The PDK used here is IHP SG13G2 with a modified .lib file: the timing, capacitance and power values were changed, while the .lef, .gds and wire RC files are unchanged. All results below are for the modified .lib, and differ from what the original PDK gives.

## config.mk

```make
export PLATFORM = ihp-sg13g2
export DESIGN_NAME = i2s_tx
export DESIGN_NICKNAME = d
export VERILOG_FILES = /design/src/rtl/audio_pkg.sv /design/src/rtl/i2s_clk_gen.sv /design/src/rtl/i2s_tx.sv
export SDC_FILE = /design/constraint.sdc
export NUM_CORES = 1
export LEC_CHECK = 0
export CORE_MARGIN = 20
export CORE_UTILIZATION = 45
export CTS_BUF_LIST = sg13g2_buf_8
export DETAILED_ROUTE_END_ITERATION = 16
export DONT_BUFFER_PORTS = 1
export GPL_TIMING_DRIVEN = 1
export LIB_FILES = /design/modified/sg13g2_stdcell_typ_1p20V_25C.lib
export PLACE_DENSITY = 0.59
export SYNTH_ARGS = -nofsm -noshare
export SYNTH_HDL_FRONTEND = slang
export SYNTH_SLANG_ARGS = --single-unit
```

## constraint.sdc

```tcl
create_clock -name clk_i -period 2.57 [get_ports clk_i]
set_clock_uncertainty 0.2 [all_clocks]
set_input_delay 0.257 -clock clk_i [delete_from_list [all_inputs] [get_ports clk_i]]
set_output_delay 0.257 -clock clk_i [all_outputs]
set_load 0.01 [all_outputs]
```

## src/rtl/audio_pkg.sv

```systemverilog
// Shared audio types and constants for the sample FIFO, mixer and I2S output.
package audio_pkg;

    localparam int SAMPLE_W_DEF = 16;
    localparam int I2S_SLOTS    = 2 * SAMPLE_W_DEF;

    typedef struct packed {
        logic [SAMPLE_W_DEF-1:0] left;
        logic [SAMPLE_W_DEF-1:0] right;
    } stereo_sample_t;

endpackage

```

## src/rtl/i2s_clk_gen.sv

```systemverilog
// I2S bit/word clock generator: BCLK divider, fall tick, slot counter, LRCLK.
module i2s_clk_gen
    import audio_pkg::*;
#(
    parameter int SAMPLE_W = SAMPLE_W_DEF,
    parameter int BCLK_DIV = 4,
    localparam int SLOTS   = 2 * SAMPLE_W,
    localparam int CNT_W   = (BCLK_DIV > 1) ? $clog2(BCLK_DIV) : 1,
    localparam int SLOT_W  = $clog2(SLOTS)
) (
    input  logic              clk_i,
    input  logic              rst_ni,
    input  logic              enable_i,
    output logic              bclk_o,
    output logic              lrclk_o,
    output logic              fall_tick_o,
    output logic [SLOT_W-1:0] slot_o
);

    localparam logic [CNT_W-1:0]  CNT_LAST  = CNT_W'(BCLK_DIV - 1);
    localparam logic [SLOT_W-1:0] SLOT_LAST = SLOT_W'(SLOTS - 1);
    localparam logic [SLOT_W-1:0] SLOT_RGT  = SLOT_W'(SAMPLE_W);

    logic [CNT_W-1:0]  cnt_q, cnt_d;
    logic [SLOT_W-1:0] slot_q, slot_d;
    logic              bclk_q, bclk_d;
    logic              lr_q, lr_d;
    logic              wrap;

    always_comb begin
        wrap        = (cnt_q == CNT_LAST);
        fall_tick_o = enable_i & wrap & bclk_q;
        cnt_d       = cnt_q;
        bclk_d      = bclk_q;
        slot_d      = slot_q;
        lr_d        = lr_q;
        if (!enable_i) begin
            cnt_d  = '0;
            bclk_d = 1'b0;
            slot_d = SLOT_LAST;
            lr_d   = 1'b0;
        end else begin
            cnt_d = wrap ? '0 : cnt_q + 1'b1;
            if (wrap) bclk_d = ~bclk_q;
            // Slot and word select move together with the BCLK falling edge
            if (fall_tick_o) begin
                slot_d = (slot_q == SLOT_LAST) ? '0 : slot_q + 1'b1;
                lr_d   = (slot_d >= SLOT_RGT);
            end
        end
    end

    always_ff @(posedge clk_i or negedge rst_ni) begin
        if (!rst_ni) begin
            cnt_q  <= '0;
            bclk_q <= 1'b0;
            slot_q <= SLOT_LAST;
            lr_q   <= 1'b0;
        end else begin
            cnt_q  <= cnt_d;
            bclk_q <= bclk_d;
            slot_q <= slot_d;
            lr_q   <= lr_d;
        end
    end

    assign bclk_o  = bclk_q;
    assign lrclk_o = lr_q;
    assign slot_o  = slot_q;

endmodule

```

## src/rtl/i2s_tx.sv

```systemverilog
// Philips I2S transmitter: pops one stereo word per frame from the sample FIFO
// and serializes it MSB first with the one-bit delay after LRCLK.
module i2s_tx
    import audio_pkg::*;
#(
    parameter int SAMPLE_W = SAMPLE_W_DEF,
    parameter int BCLK_DIV = 4
) (
    input  logic                  clk_i,
    input  logic                  rst_ni,
    input  logic                  enable_i,
    input  logic [2*SAMPLE_W-1:0] fifo_rdata_i,
    input  logic                  fifo_empty_i,
    output logic                  fifo_rd_en_o,
    output logic                  bclk_o,
    output logic                  lrclk_o,
    output logic                  sdata_o,
    output logic                  underrun_o,
    input  logic                  underrun_clr_i
);

    localparam int FW     = 2 * SAMPLE_W;
    localparam int SLOT_W = $clog2(FW);

    localparam logic [SLOT_W-1:0] SLOT_LAST  = SLOT_W'(FW - 1);
    localparam logic [SLOT_W-1:0] SLOT_FETCH = SLOT_W'(FW - 2);

    logic              fall_tick;
    logic [SLOT_W-1:0] slot;

    logic [FW-1:0] shadow_q, shadow_d;
    logic [FW-1:0] shift_q, shift_d;
    logic          sdata_q, sdata_d;
    logic          pend_q, pend_d;
    logic          ur_q, ur_d;
    logic          fetch, load, rd_en, ur_evt;

    i2s_clk_gen #(
        .SAMPLE_W (SAMPLE_W),
        .BCLK_DIV (BCLK_DIV)
    ) u_clk_gen (
        .clk_i       (clk_i),
        .rst_ni      (rst_ni),
        .enable_i    (enable_i),
        .bclk_o      (bclk_o),
        .lrclk_o     (lrclk_o),
        .fall_tick_o (fall_tick),
        .slot_o      (slot)
    );

    always_comb begin
        fetch    = fall_tick & (slot == SLOT_FETCH);
        load     = fall_tick & (slot == SLOT_LAST);
        rd_en    = fetch & ~fifo_empty_i;
        ur_evt   = fetch & fifo_empty_i;
        shadow_d = shadow_q;
        shift_d  = shift_q;
        sdata_d  = sdata_q;
        pend_d   = rd_en;
        ur_d     = ur_evt | (ur_q & ~underrun_clr_i);
        if (!enable_i) begin
            shadow_d = '0;
            shift_d  = '0;
            sdata_d  = 1'b0;
            pend_d   = 1'b0;
        end else begin
            if (pend_q)      shadow_d = fifo_rdata_i;
            else if (ur_evt) shadow_d = '0;
            // Delay flop gives the one-bit I2S lag behind LRCLK
            if (fall_tick) begin
                sdata_d = shift_q[FW-1];
                shift_d = load ? shadow_q : {shift_q[FW-2:0], 1'b0};
            end
        end
    end

    always_ff @(posedge clk_i or negedge rst_ni) begin
        if (!rst_ni) begin
            shadow_q <= '0;
            shift_q  <= '0;
            sdata_q  <= 1'b0;
            pend_q   <= 1'b0;
            ur_q     <= 1'b0;
        end else begin
            shadow_q <= shadow_d;
            shift_q  <= shift_d;
            sdata_q  <= sdata_d;
            pend_q   <= pend_d;
            ur_q     <= ur_d;
        end
    end

    assign fifo_rd_en_o = rd_en;
    assign sdata_o      = sdata_q;
    assign underrun_o   = ur_q;

endmodule

```

## ihp-sg13g2_excerpts/config.mk

```make
# Some lines of ihp-sg13g2/config.mk
# The design's config.mk overrides what is set with ?=.
export DONT_USE_CELLS += \
sg13g2_lgcp_1 \
sg13g2_sighold \
sg13g2_slgcp_1 \
sg13g2_dfrbp_2
export CORE_MARGIN ?= 17.5
export PLACE_DENSITY ?= 0.65
export MIN_ROUTING_LAYER    ?= Metal2
export MAX_ROUTING_LAYER    ?= Metal5
```

## ihp-sg13g2_excerpts/tech.lef

```lef
# Some lines of ihp-sg13g2/lef/sg13g2_tech.lef
LAYER Metal2
  TYPE ROUTING ;
  DIRECTION VERTICAL ;
  PITCH 0.48 ;
  WIDTH 0.20 ;
END Metal2
LAYER Metal3
  TYPE ROUTING ;
  DIRECTION HORIZONTAL ;
  PITCH 0.42 ;
  WIDTH 0.20 ;
END Metal3
LAYER Metal4
  TYPE ROUTING ;
  DIRECTION VERTICAL ;
  PITCH 0.48 ;
  WIDTH 0.20 ;
END Metal4
LAYER Metal5
  TYPE ROUTING ;
  DIRECTION HORIZONTAL ;
  PITCH 0.42 ;
  WIDTH 0.20 ;
END Metal5
# Some lines of ihp-sg13g2/lef/sg13g2_stdcell.lef
SITE CoreSite
  CLASS CORE ;
  SIZE 0.48 BY 3.78 ;
END CoreSite
```

## ihp-sg13g2_excerpts/setRC.tcl

```tcl
# Some lines of ihp-sg13g2/setRC.tcl
# Resistance in kohm and capacitance in pF, per um of wire. Final timing uses extracted values instead.
set_layer_rc -layer Metal2 -resistance 2.53519E-03 -capacitance 1.69121E-04
set_layer_rc -layer Metal3 -resistance 1.54329E-03 -capacitance 1.82832E-04
set_layer_rc -layer Metal4 -resistance 6.31424E-04 -capacitance 1.66454E-04
set_layer_rc -layer Metal5 -resistance 6.84051E-04 -capacitance 8.57431E-05
set_wire_rc -signal -resistance 2.07259E-03 -capacitance 1.73072E-04
set_wire_rc -clock -resistance 2.48603E-03 -capacitance 1.44812E-04
```

## ihp-sg13g2_excerpts/modified/cells.lib

```liberty
/* modified .lib (not the original values) */
/* An excerpt, not the whole library; the values are the modified ones that the flow read. Cells:
   for some kinds of gate, the type with the most instances after synthesis (run 1). It also covers
   part of the worst setup path after synthesis (run 1). Some of that path's arcs have their delay
   table, with only the index points near the path's slews and loads. Further tables are examples,
   with their first few index points only. Everything else is left out. */
/* /design/modified/sg13g2_stdcell_typ_1p20V_25C.lib (modified) */
library (sg13g2_stdcell_typ_1p20V_25C) {
  delay_model : table_lookup;
  capacitive_load_unit (1,pf);
  leakage_power_unit : "1pW";
  time_unit : "1ns";
  voltage_unit : "1V";
  nom_voltage : 1.2;
  power_lut_template (POWER_7x7ds1) {
    variable_1 : input_transition_time;
    variable_2 : total_output_net_capacitance;
  }
  lu_table_template (TIMING_DELAY_7x7ds1) {
    variable_1 : input_net_transition;
    variable_2 : total_output_net_capacitance;
  }
  power_lut_template (passive_POWER_7x1ds1) {
    variable_1 : input_transition_time;
  }
  cell (sg13g2_a22oi_1) {
    area : 10.8486;
    cell_leakage_power : 165.249;
    pin (Y) {
      direction : "output";
      function : "!((A1*A2)+(B1*B2))";
      timing () {
        related_pin : "A1";
        timing_sense : negative_unate;
        timing_type : combinational;
        cell_rise (TIMING_DELAY_7x7ds1) {
          index_1 ("0.0186, 0.0966, 0.174");
          index_2 ("0.001, 0.0234");
          values ( \
            "0.0356897, 0.122463", \
            "0.0541385, 0.144445", \
            "0.0651093, 0.162742" \
          );
        }
      }
    }
    pin (A1) {
      direction : "input";
      capacitance : 0.002576;
    }
    pin (A2) {
      direction : "input";
      capacitance : 0.00256942;
    }
    pin (B1) {
      direction : "input";
      capacitance : 0.00252143;
    }
    pin (B2) {
      direction : "input";
      capacitance : 0.00250277;
    }
  }
  cell (sg13g2_and2_1) {
    area : 9.072;
    cell_leakage_power : 152.747;
    pin (X) {
      direction : "output";
      function : "(A*B)";
      timing () {
        related_pin : "B";
        timing_sense : positive_unate;
        timing_type : combinational;
        cell_rise (TIMING_DELAY_7x7ds1) {
          index_1 ("0.0186, 0.0966, 0.174");
          index_2 ("0.001, 0.0234");
          values ( \
            "0.0602347, 0.118751", \
            "0.0865147, 0.145702", \
            "0.104431, 0.164636" \
          );
        }
      }
    }
    pin (A) {
      direction : "input";
      capacitance : 0.00320363;
    }
    pin (B) {
      direction : "input";
      capacitance : 0.00319551;
    }
  }
  cell (sg13g2_buf_1) {
    area : 7.2576;
    cell_leakage_power : 131.277;
    pin (X) {
      direction : "output";
      function : "A";
    }
    pin (A) {
      direction : "input";
      capacitance : 0.00210495;
    }
  }
  cell (sg13g2_buf_8) {
    area : 23.5872;
    pin (X) {
      direction : "output";
      function : "A";
      timing () {
        related_pin : "A";
        timing_sense : positive_unate;
        timing_type : combinational;
        cell_rise (TIMING_DELAY_7x7ds1) {
          index_1 ("0.0186, 0.0966");
          index_2 ("0.001, 0.1872");
          values ( \
            "0.0385506, 0.0888106", \
            "0.0646382, 0.11571" \
          );
        }
      }
    }
    pin (A) {
      direction : "input";
      capacitance : 0.00796618;
    }
  }
  cell (sg13g2_dfrbpq_1) {
    area : 48.9888;
    cell_leakage_power : 724.933;
    pin (Q) {
      direction : "output";
      function : "IQ";
      timing () {
        related_pin : "CLK";
        timing_sense : non_unate;
        timing_type : rising_edge;
        cell_rise (TIMING_DELAY_7x7ds1) {
          index_1 ("0.0186, 0.0966, 0.174");
          index_2 ("0.001, 0.0234");
          values ( \
            "0.139118, 0.197185", \
            "0.172556, 0.231135", \
            "0.195401, 0.253873" \
          );
        }
      }
    }
    pin (CLK) {
      direction : "input";
      capacitance : 0.00235423;
      internal_power () {
        rise_power (passive_POWER_7x1ds1) {
          index_1 ("0.0186, 0.0966");
          values ( \
            "0.0104945, 0.0101275" \
          );
        }
      }
    }
    pin (D) {
      direction : "input";
      capacitance : 0.00120668;
    }
    pin (RESET_B) {
      direction : "input";
      capacitance : 0.00432366;
    }
    ff (IQ,IQN) {
      clear : "RESET_B'";
      clocked_on : "CLK";
      next_state : "D";
    }
  }
  cell (sg13g2_inv_1) {
    area : 5.4432;
    cell_leakage_power : 104.585;
    pin (Y) {
      direction : "output";
      function : "!(A)";
      timing () {
        related_pin : "A";
        timing_sense : negative_unate;
        timing_type : combinational;
        cell_rise (TIMING_DELAY_7x7ds1) {
          index_1 ("0.0186, 0.0966");
          index_2 ("0.001, 0.0234");
          values ( \
            "0.0129558, 0.053485", \
            "0.025095, 0.0802488" \
          );
        }
      }
    }
    pin (A) {
      direction : "input";
      capacitance : 0.0028101;
    }
  }
  cell (sg13g2_mux2_1) {
    area : 18.144;
    cell_leakage_power : 298.07;
    pin (X) {
      direction : "output";
      function : "(!S*A0)+(S*A1)";
      timing () {
        related_pin : "A0";
        timing_sense : positive_unate;
        timing_type : combinational;
        cell_rise (TIMING_DELAY_7x7ds1) {
          index_1 ("0.0186, 0.0966");
          index_2 ("0.001, 0.0234, 0.039");
          values ( \
            "0.0769849, 0.1458, 0.189055", \
            "0.111591, 0.18073, 0.22408" \
          );
        }
      }
    }
    pin (A0) {
      direction : "input";
      capacitance : 0.00308641;
    }
    pin (A1) {
      direction : "input";
      capacitance : 0.00320192;
    }
    pin (S) {
      direction : "input";
      capacitance : 0.00560584;
    }
  }
  cell (sg13g2_nand2_1) {
    area : 7.2576;
    pin (Y) {
      direction : "output";
      function : "!(A*B)";
      timing () {
        related_pin : "A";
        timing_sense : negative_unate;
        timing_type : combinational;
        cell_fall (TIMING_DELAY_7x7ds1) {
          index_1 ("0.0186, 0.0966, 0.174");
          index_2 ("0.001, 0.0234");
          values ( \
            "0.0292448, 0.120418", \
            "0.0513433, 0.160631", \
            "0.0637995, 0.195162" \
          );
        }
      }
    }
    pin (A) {
      direction : "input";
      capacitance : 0.00274163;
    }
    pin (B) {
      direction : "input";
      capacitance : 0.00282921;
    }
  }
  cell (sg13g2_nand3_1) {
    area : 9.072;
    cell_leakage_power : 75.8508;
    pin (Y) {
      direction : "output";
      function : "!(A*B*C)";
      internal_power () {
        related_pin : "C";
        rise_power (POWER_7x7ds1) {
          index_1 ("0.0186, 0.0966");
          index_2 ("0.001, 0.0234, 0.039");
          values ( \
            "0.00281733, 0.00283161, 0.00278415", \
            "0.002563, 0.00270379, 0.00269685" \
          );
        }
      }
    }
    pin (A) {
      direction : "input";
      capacitance : 0.00273578;
    }
    pin (B) {
      direction : "input";
      capacitance : 0.00285902;
    }
    pin (C) {
      direction : "input";
      capacitance : 0.00283021;
    }
  }
  cell (sg13g2_nor2_1) {
    area : 7.2576;
    pin (Y) {
      direction : "output";
      function : "!(A+B)";
      timing () {
        related_pin : "B";
        timing_sense : negative_unate;
        timing_type : combinational;
        cell_rise (TIMING_DELAY_7x7ds1) {
          index_1 ("0.0186, 0.0966, 0.174");
          index_2 ("0.001, 0.0234, 0.039");
          values ( \
            "0.0255195, 0.120876, 0.185743", \
            "0.0419892, 0.146295, 0.211234", \
            "0.0508854, 0.170243, 0.236109" \
          );
        }
      }
    }
    pin (A) {
      direction : "input";
      capacitance : 0.003588;
    }
    pin (B) {
      direction : "input";
      capacitance : 0.00344449;
    }
  }
  cell (sg13g2_nor2b_1) {
    area : 9.072;
    cell_leakage_power : 195.387;
    pin (Y) {
      direction : "output";
      function : "!(A+!B_N)";
    }
    pin (A) {
      direction : "input";
      capacitance : 0.00344971;
    }
    pin (B_N) {
      direction : "input";
      capacitance : 0.0026738;
    }
  }
  cell (sg13g2_o21ai_1) {
    area : 9.072;
    cell_leakage_power : 174.763;
    pin (Y) {
      direction : "output";
      function : "!((A1+A2)*B1)";
      timing () {
        related_pin : "A1";
        timing_sense : negative_unate;
        timing_type : combinational;
        cell_rise (TIMING_DELAY_7x7ds1) {
          index_1 ("0.0186, 0.0966, 0.174");
          index_2 ("0.001, 0.0234, 0.039");
          values ( \
            "0.05481, 0.183374, 0.271407", \
            "0.0781856, 0.209946, 0.298211", \
            "0.0933849, 0.232687, 0.321275" \
          );
        }
      }
      internal_power () {
        related_pin : "B1";
        rise_power (POWER_7x7ds1) {
          index_1 ("0.0186, 0.0966, 0.174");
          index_2 ("0.001, 0.0234");
          values ( \
            "0.00139817, 0.00182217", \
            "0.00127155, 0.00162731", \
            "0.00139397, 0.00150788" \
          );
        }
      }
    }
    pin (A1) {
      direction : "input";
      capacitance : 0.00404586;
    }
    pin (A2) {
      direction : "input";
      capacitance : 0.00400872;
    }
    pin (B1) {
      direction : "input";
      capacitance : 0.00385156;
    }
  }
  cell (sg13g2_or4_1) {
    area : 14.5152;
    cell_leakage_power : 148.931;
    pin (X) {
      direction : "output";
      function : "(A+B+C+D)";
      timing () {
        related_pin : "A";
        timing_sense : positive_unate;
        timing_type : combinational;
        cell_rise (TIMING_DELAY_7x7ds1) {
          index_1 ("0.0186, 0.0966");
          index_2 ("0.001, 0.0234, 0.039");
          values ( \
            "0.048636, 0.0987775, 0.130591", \
            "0.0796536, 0.129685, 0.161509" \
          );
        }
      }
    }
    pin (A) {
      direction : "input";
      capacitance : 0.00225143;
    }
    pin (B) {
      direction : "input";
      capacitance : 0.00217252;
    }
    pin (C) {
      direction : "input";
      capacitance : 0.00214402;
    }
    pin (D) {
      direction : "input";
      capacitance : 0.00207259;
    }
  }
  cell (sg13g2_xor2_1) {
    area : 14.5152;
    cell_leakage_power : 219.932;
    pin (X) {
      direction : "output";
      function : "(A^B)";
      timing () {
        related_pin : "A";
        timing_sense : non_unate;
        timing_type : combinational;
        cell_rise (TIMING_DELAY_7x7ds1) {
          index_1 ("0.0186, 0.0966");
          index_2 ("0.001, 0.0234, 0.039");
          values ( \
            "0.0346485, 0.112494, 0.165809", \
            "0.0515304, 0.132023, 0.185512" \
          );
        }
      }
    }
    pin (A) {
      direction : "input";
      capacitance : 0.00649216;
    }
    pin (B) {
      direction : "input";
      capacitance : 0.00580324;
    }
  }
}
```

(results with the modified .lib)
Use of the excerpt's cells after synthesis (run 1)
Cells by type: nand3_1 (number 127, total area 1152.1 um2); dfrbpq_1 (number 76, total area 3723.1 um2); o21ai_1 (number 34, total area 308.4 um2); nand2_1 (number 33, total area 239.5 um2); buf_1 (number 18, total area 130.6 um2); buf_8 (number 13, total area 306.6 um2); and2_1 (number 11, total area 99.8 um2); xor2_1 (number 5, total area 72.6 um2); a22oi_1 (number 2, total area 21.7 um2); nor2b_1 (number 2, total area 18.1 um2); nor2_1 (number 2, total area 14.5 um2); inv_1 (number 2, total area 10.9 um2); mux2_1 (number 1, total area 18.1 um2); or4_1 (number 1, total area 14.5 um2); other types (11) (number 51, total area 645.9 um2); total (number 378, total area 6776.7 um2).

Cell delays on the worst setup path before layout (run 1)
OpenSTA, ideal clock, no wires.

Path kind: register to output. Clock arrival at the launching flip-flop: 0.0000 ns.

Arc by arc: dfrbpq_1 (timing arc CLK -> Q, transitions rise -> rise, input slew 0.0000 ns, fanout 4, output load 0.0226 pF, arc delay 0.1870 ns, output arrival 0.1870 ns); and3_1 (timing arc C -> X, transitions rise -> rise, input slew 0.0890 ns, fanout 3, output load 0.0098 pF, arc delay 0.1350 ns, output arrival 0.3220 ns); and2_1 (timing arc B -> X, transitions rise -> rise, input slew 0.0496 ns, fanout 2, output load 0.0106 pF, arc delay 0.0958 ns, output arrival 0.4178 ns); buf_8 (timing arc A -> X, transitions rise -> rise, input slew 0.0477 ns, fanout 10, output load 0.0418 pF, arc delay 0.0594 ns, output arrival 0.4771 ns); buf_8 (timing arc A -> X, transitions rise -> rise, input slew 0.0243 ns, fanout 10, output load 0.0290 pF, arc delay 0.0480 ns, output arrival 0.5252 ns); nand2_1 (timing arc A -> Y, transitions rise -> fall, input slew 0.0194 ns, fanout 1, output load 0.0034 pF, arc delay 0.0391 ns, output arrival 0.5643 ns); nor2_1 (timing arc B -> Y, transitions fall -> rise, input slew 0.0396 ns, fanout 2, output load 0.0112 pF, arc delay 0.0745 ns, output arrival 0.6387 ns).

Arrival: 0.6387 ns. Data required time: 2.1130 ns. Slack: 1.4743 ns.

(results with the modified .lib)
==> results of run 1 <==
[power groups by stage]
| stage | registers, mW | logic [mW] | clock network, mW |
|---|---|---|---|
| after floorplan | 1.54 | 0.0274 | 0 |
| after global placement | 1.54 | 0.0189 | 0 |
| after detailed placement | 1.54 | 0.0192 | 0 |
| after CTS | 1.53 | 0.0283 | 0.615 |
| after global routing | 1.53 | 0.0324 | 0.655 |
| final | 1.53 | 0.0296 | 0.599 |
[cell usage after synthesis]
cell type  instances
nor2b_1            2
inv_1              2
mux2_1             1
and3_1             2
a22oi_1            2
nand2b_1           2
and2_1            11
xor2_1             5
nand3_1          127
xnor2_1            2
nor4_1             1
buf_8             13
buf_4              6
or4_1              1
nor3_1             1
nor4_2             1
nor2_1             2
dfrbpq_1          76
o21ai_1           34
or2_1              1
buf_2              2
buf_1             18
nand2_1           33
nor2_2             1
nand3b_1          32
[registers in the layout, summed over array words and instances (netlist names)]
name and count:
shadow_q 32, sdata_o 1, shift_q 32, u_clk_gen.slot_o 5, u_clk_gen.cnt_q 2, pend_q 1
u_clk_gen.lrclk_o 1, u_clk_gen.bclk_o 1, underrun_o 1
[path summary, 6_finish.rpt]
check / slack (ns) / end
hold / removal: -0.005 / shift_q[0]
hold reg to reg: 0.06 / shift_q[0]
max in group asynchronous: 2.10 / shift_q[1]
setup reg to reg: 1.13 / shift_q[15]
setup / recovery: 1.13 / shift_q[15]
min in group asynchronous: 0.01 / u_clk_gen.cnt_q[1]
[per-layer routing]
| metal | vias to the layer above | track usage (%) | routed length (um) |
|---|---|---|---|
| Metal4 | 0 | 0 | 67 |
| Metal2 | 1214 | 14.7 | 6060 |
| Metal1 | 1453 | - | - |
| Metal3 | 27 | 9.17 | 4620 |
| Metal5 | - | 0 | 0 |
[area by class of cell]
cell class,count,area [um^2],share of cell area [%]
Clock inverter,4,21.8,0.304
Clock buffer,17,401,5.59
Sequential cell,76,3720,51.9
Timing Repair Buffer,51,515,7.18
Inverter,2,10.9,0.152
Multi-Input combinational cell,261,2500,34.9
[repair_timing]
action / 4_1_cts / 5_1_grt
hold endpoints to repair: 16 / 2
hold buffers: 14 / 2
resized for setup: 0 / 0
[through the flow]
step	instances	utilization [%]	area, um^2	hold WS (ns)
2_1_floorplan	378	-	6780	0.0366
4_1_cts	409	49.8	7140	0.000804
3_5_place_dp	374	45.2	6490	0.0507
3_3_place_gp	374	45.2	6490	0.0484
6_report	411	50.0	7170	-0.00457
5_1_grt	411	50.0	7170	0.00371
[critical path: cells and delay by family (launching register included)]
family                 cells  cell delay [ns]
buffers and inverters      4             0.43
flip-flops                 1             0.21
AND/OR/NAND/NOR            4             0.50
[kinds of logic (layout without fill, tap and decap cells)]
logic type / Yosys count / in the layout / synth area share (%)
and+or+nand+nor: 217 / 217 / 30.3
DFF: 76 / 76 / 54.9
buffers and inverters: 41 / 74 / 8.17
AOI/OAI and AO/OA: 36 / 36 / 4.87
xor gates and xnor gates: 7 / 7 / 1.50
muxes: 1 / 1 / 0.268
==> metrics.cfg, run 1 <==
[clock_network]
cts_max_path_buffers = 2
cts_setup_buffers = 0
cts_sinks = 76
cts_buffers = 17
clockRootBuffer = buf_8
cts_tree = built
clk_latency_ns = 0.14
cts_max_level = 4
cts.clk_slew.worst_paths_ns = 0.02

[worst_setup_path]
cp.required_ns = 2.40
ff2ff_path_depth = 8
path_class = reg2reg
r2r-start = u_clk_gen.bclk_o
cp.arrival_ns = 1.27
cp-start-kind = flip-flop
worstSetupStartpoint = u_clk_gen.bclk_o
max_stage_delay_ns = 0.21
path_cells = and3_1 -> and2_1 -> buf_1 -> buf_1 -> buf_1 -> buf_1 -> nand3_1 -> nand3_1
end_kind = flip-flop
crit_top_cell = buf_1
critical_path.max_fanout = 8
cpMaxStageDelayCell = dfrbpq_1

[timing]
finalHoldViolCount = 1
setup_violations = 0
slew_violations = 0
finalWorstSetupSlack_ns = 1.13
period_minus_slack_ns = 1.44
rsz0062_at_grt = no
setup_tns_ns = 0
slew-limit-headroom_pct = 87.3
fin_crit_sh_pct = 56.2
drv_fanout = 1
worstMarginPinSlew_ns = 0.319
fmax_ghz = 0.693
holdWs_ns = -0.00457

[synth]
yosys_warnings = 1
yosys.area.top_type = dfrbpq_1
syn_area_mm2 = 0.00678
ys_seq_elements = 76
synth_cells = 378
synth_top_area_share_pct = 54.9
syn-num-nets = 415
synth_area_leaders = dfrbpq_1 55%, nand3_1 17%, nand3b_1 6.0%
ys_seq_area_share_pct = 54.9
synth_cell_types = 25
syn_avg_cell_area_um2 = 17.9

[finish]
nets = 446
mostFrequentLayoutCell = nand3_1
diodes = 0
layout_common_cells = 127 x nand3_1, 76 x dfrbpq_1, 35 x buf_1
fill_cells = 823
areaGrowthSynthToFinish_pct = 5.84
drive_gt1_share_pct = 4.62

[global_routing]
grt_max_degree = 77
overflow = 0
antenna_found_initial = 0
grt_pass1_wl_mm = 17.7
track_usage_pct = 5.79
first_global_vias = 2897

[power]
power.internal_mw = 1.87
p_switching_mw = 0.296
p_leak_nw = 591
total_power_mw = 2.16
p_comb_share_pct = 1.4
power_frac_seq_pct = 70.9
p_clk_share_pct = 27.7
power.density_mw_per_mm2 = 302
irDropWorstVdd_v = 0.00800
swShare_pct = 13.7

[route]
drtAntennaViolNets = 0
wl_per_cell_um = 26.2
vias = 2694
wirelength_mm = 10.7
vias_per_cell = 6.55
first_pass_iters = 4
first_iter_violations = 163
drc = 0

[die]
start_util_pct = 47.2
num_rows = 31
num_io_pins = 42
core_area_mm2 = 0.0143
die_x_um = 163
die_h_um = 163
tap_cells = 0
die_area_mm2 = 0.0265

[placed_design]
preCtsSetupSlack_ns = 1.09
port_buffers = 0
gp_congestion = 0.498
place_hpwl_mm = 7.25

[outcome]
status = finished with violations
failed_checks = negative hold slack, max-fanout violations

[hold_path]
hold_path_class = in2reg
worstHoldPathCells = 1
hp-start = enable_i

[flow_run]
maxCapViolCount = 0

No activity file was read; power rests on OpenSTA's default activity.
==> run 2, diff against run 1 <==
--- a/config.mk
+++ b/config.mk
@@ -5,6 +5,7 @@
 export SDC_FILE = /design/constraint.sdc
 export NUM_CORES = 1
 export LEC_CHECK = 0
+export ABC_AREA = 1
 export CORE_MARGIN = 20
 export CORE_UTILIZATION = 45
 export CTS_BUF_LIST = sg13g2_buf_8
@@ -12,7 +13,7 @@
 export DONT_BUFFER_PORTS = 1
 export GPL_TIMING_DRIVEN = 1
 export LIB_FILES = /design/modified/sg13g2_stdcell_typ_1p20V_25C.lib
-export PLACE_DENSITY = 0.59
+export PLACE_DENSITY = 0.62
 export SYNTH_ARGS = -nofsm -noshare
 export SYNTH_HDL_FRONTEND = slang
 export SYNTH_SLANG_ARGS = --single-unit
==> constraint.sdc (replaced) <==
create_clock -name clk_i -period 1.2 [get_ports clk_i]
set_clock_uncertainty 0.2 [all_clocks]
set_input_delay 0.12 -clock clk_i [delete_from_list [all_inputs] [get_ports clk_i]]
set_output_delay 0.12 -clock clk_i [all_outputs]
set_load 0.01 [all_outputs]
(results with the modified .lib)
==> run 2 against run 1 <==
Effect of this change: the flow still finishes with violations (negative hold slack, max-fanout violations); sequential power up 120%; cell area up 5.3%; non-clock buffer count up 18; largest power group unchanged.
==> metrics.cfg, run 2 <==
[synth]
syn_avg_cell_area_um2 = 15.6
yosys_warnings = 1
synth_cell_types = 23
yosys.area.top_type = dfrbpq_1
synth_area_leaders = dfrbpq_1 58%, a21oi_1 11%, inv_1 9.4%
ys_seq_area_share_pct = 57.9
synth_most_common_cell = inv_1
ys_seq_elements = 76
syn-num-nets = 450
synth_common_cells = 111 x inv_1, 76 x dfrbpq_1, 75 x a21oi_1
synth_cells = 413
synth_top_area_share_pct = 57.9
syn_area_mm2 = 0.00643
synthFlopType = dfrbpq_1

[power]
p_leak_nw = 512
total_power_mw = 4.80
power.density_mw_per_mm2 = 636
irDropWorstVdd_v = 0.00730

[timing]
rsz0062_at_grt = no
setup_tns_ns = 0
worstMarginPinSlew_ns = 0.185
holdWs_ns = -0.127
slew-limit-headroom_pct = 92.6
setup_violations = 0
fmax_ghz = 0.884
slew_violations = 0
finalHoldViolCount = 76
drv_fanout = 1
period_minus_slack_ns = 1.13
fin_crit_sh_pct = 94.3

[global_routing]
track_usage_pct = 5.77
grt_max_degree = 77
grt_pass1_wl_mm = 16.8
antenna_found_initial = 0
first_global_vias = 2736
overflow = 0

[die]
core_area_mm2 = 0.0135
die_area_mm2 = 0.0255
num_io_pins = 42
die_x_um = 160
start_util_pct = 47.7
num_rows = 30
die_h_um = 160
tap_cells = 0

[worst_setup_path]
path_class = in2reg
cp.arrival_ns = 0.97
end_kind = flip-flop
cp.required_ns = 1.04
cp-start-kind = primary input
critical_path.max_fanout = 6

[clock_network]
cts_buffers = 17
clockRootBuffer = buf_8
cts_sinks = 76
cts_setup_buffers = 0
cts_hold_buf = 38
clk_latency_ns = 0.14
cts_tree = built
cts_max_path_buffers = 2
cts.clk_slew.worst_paths_ns = 0.02
cts_max_level = 4

[route]
wirelength_mm = 10.5
first_iter_violations = 80
wl_per_cell_um = 21.7
vias = 2692
drc = 0
vias_per_cell = 5.56
first_pass_iters = 4
drtAntennaViolNets = 0

[finish]
layout_common_cells = 115 x inv_1, 76 x dfrbpq_1, 75 x a21oi_1
diodes = 0
mostFrequentLayoutCell = inv_1
areaGrowthSynthToFinish_pct = 17.3
stdcell_count = 484
drive_gt1_share_pct = 6.20
nets = 519

[placed_design]
gp_congestion = 0.512
placed_cells = 425
place_hpwl_mm = 7.13
port_buffers = 0

[flow_run]
maxCapViolCount = 0

[hold_path]
hold_path_class = in2async

[outcome]
status = finished with violations
failed_checks = negative hold slack, max-fanout violations

[run 2: worst paths after layout]
kind | start | end | slack, ns | depth (start not counted)
max | enable_i | pend_q | 0.07 | 6
min | rst_ni | shadow_q[13] | -0.13 | 0
max reg2reg | u_clk_gen.cnt_q[0] | pend_q | 0.09 | 5
min reg2reg | shadow_q[3] | shadow_q[3] | 0.04 | 2
max in group asynchronous | rst_ni | sdata_o | 0.87 | 0
min in group clk_i | shadow_q[3] | shadow_q[3] | 0.04 | 2
[run 2: critical path, stage by stage]
cell and delay (ns):
dlygate4sd3_1 0.26, nand2_1 0.06, nor2_2 0.09, inv_2 0.04, nor3_2 0.11, dlygate4sd3_1 0.28
[run 2: cell type report]
type	instances	area, um^2
Clock buffer	17	401
Clock inverter	4	21.8
Fill cell	752	5950
Inverter	113	619
Multi-Input combinational cell	205	1920
Sequential cell	76	3720
Timing Repair Buffer	69	862
[run 2: power breakdown]
group / switching [mW] / internal [mW]
logic: 0.115 / 0.103
registers: 0.0115 / 3.29
clock network: 0.594 / 0.690
[run 2: cell families (layout without fill, tap and decap cells)]
| family | Yosys count | in the layout | share of synthesized area [%] |
|---|---|---|---|
| AO/OA/AOI/OAI | 107 | 107 | 16.0 |
| XOR/XNOR | 2 | 2 | 0.451 |
| buffers and inverters | 132 | 203 | 12.4 |
| flip-flops | 76 | 76 | 57.9 |
| AND/OR/NAND/NOR | 96 | 96 | 13.3 |
[run 2: per-stage QoR]
stage          worst slack [ns]  util [%]  cell area (um^2)
2_1_floorplan             0.296         -              6430
5_1_grt                  0.0330      55.9              7550
6_report                 0.0683      55.9              7550
3_5_place_dp              0.134      48.1              6500
4_1_cts                  0.0189      55.9              7540
3_3_place_gp              0.163      48.1              6500
[run 2: repair_timing]
| action | in CTS | in global routing |
|---|---|---|
| hold endpoints to repair | 119 | 76 |
| resized for setup | 0 | 1 |
| endpoints found under the setup margin | 0 | 1 |
[run 2: per-layer routing]
metal	track usage (%)	part of all wire, %	up-vias	wire length (um)
Metal3	9.11	45	14	4690
Metal5	0	0	-	0
Metal1	-	-	1473	-
Metal4	0	0.44	0	46
Metal2	14.6	55	1205	5780
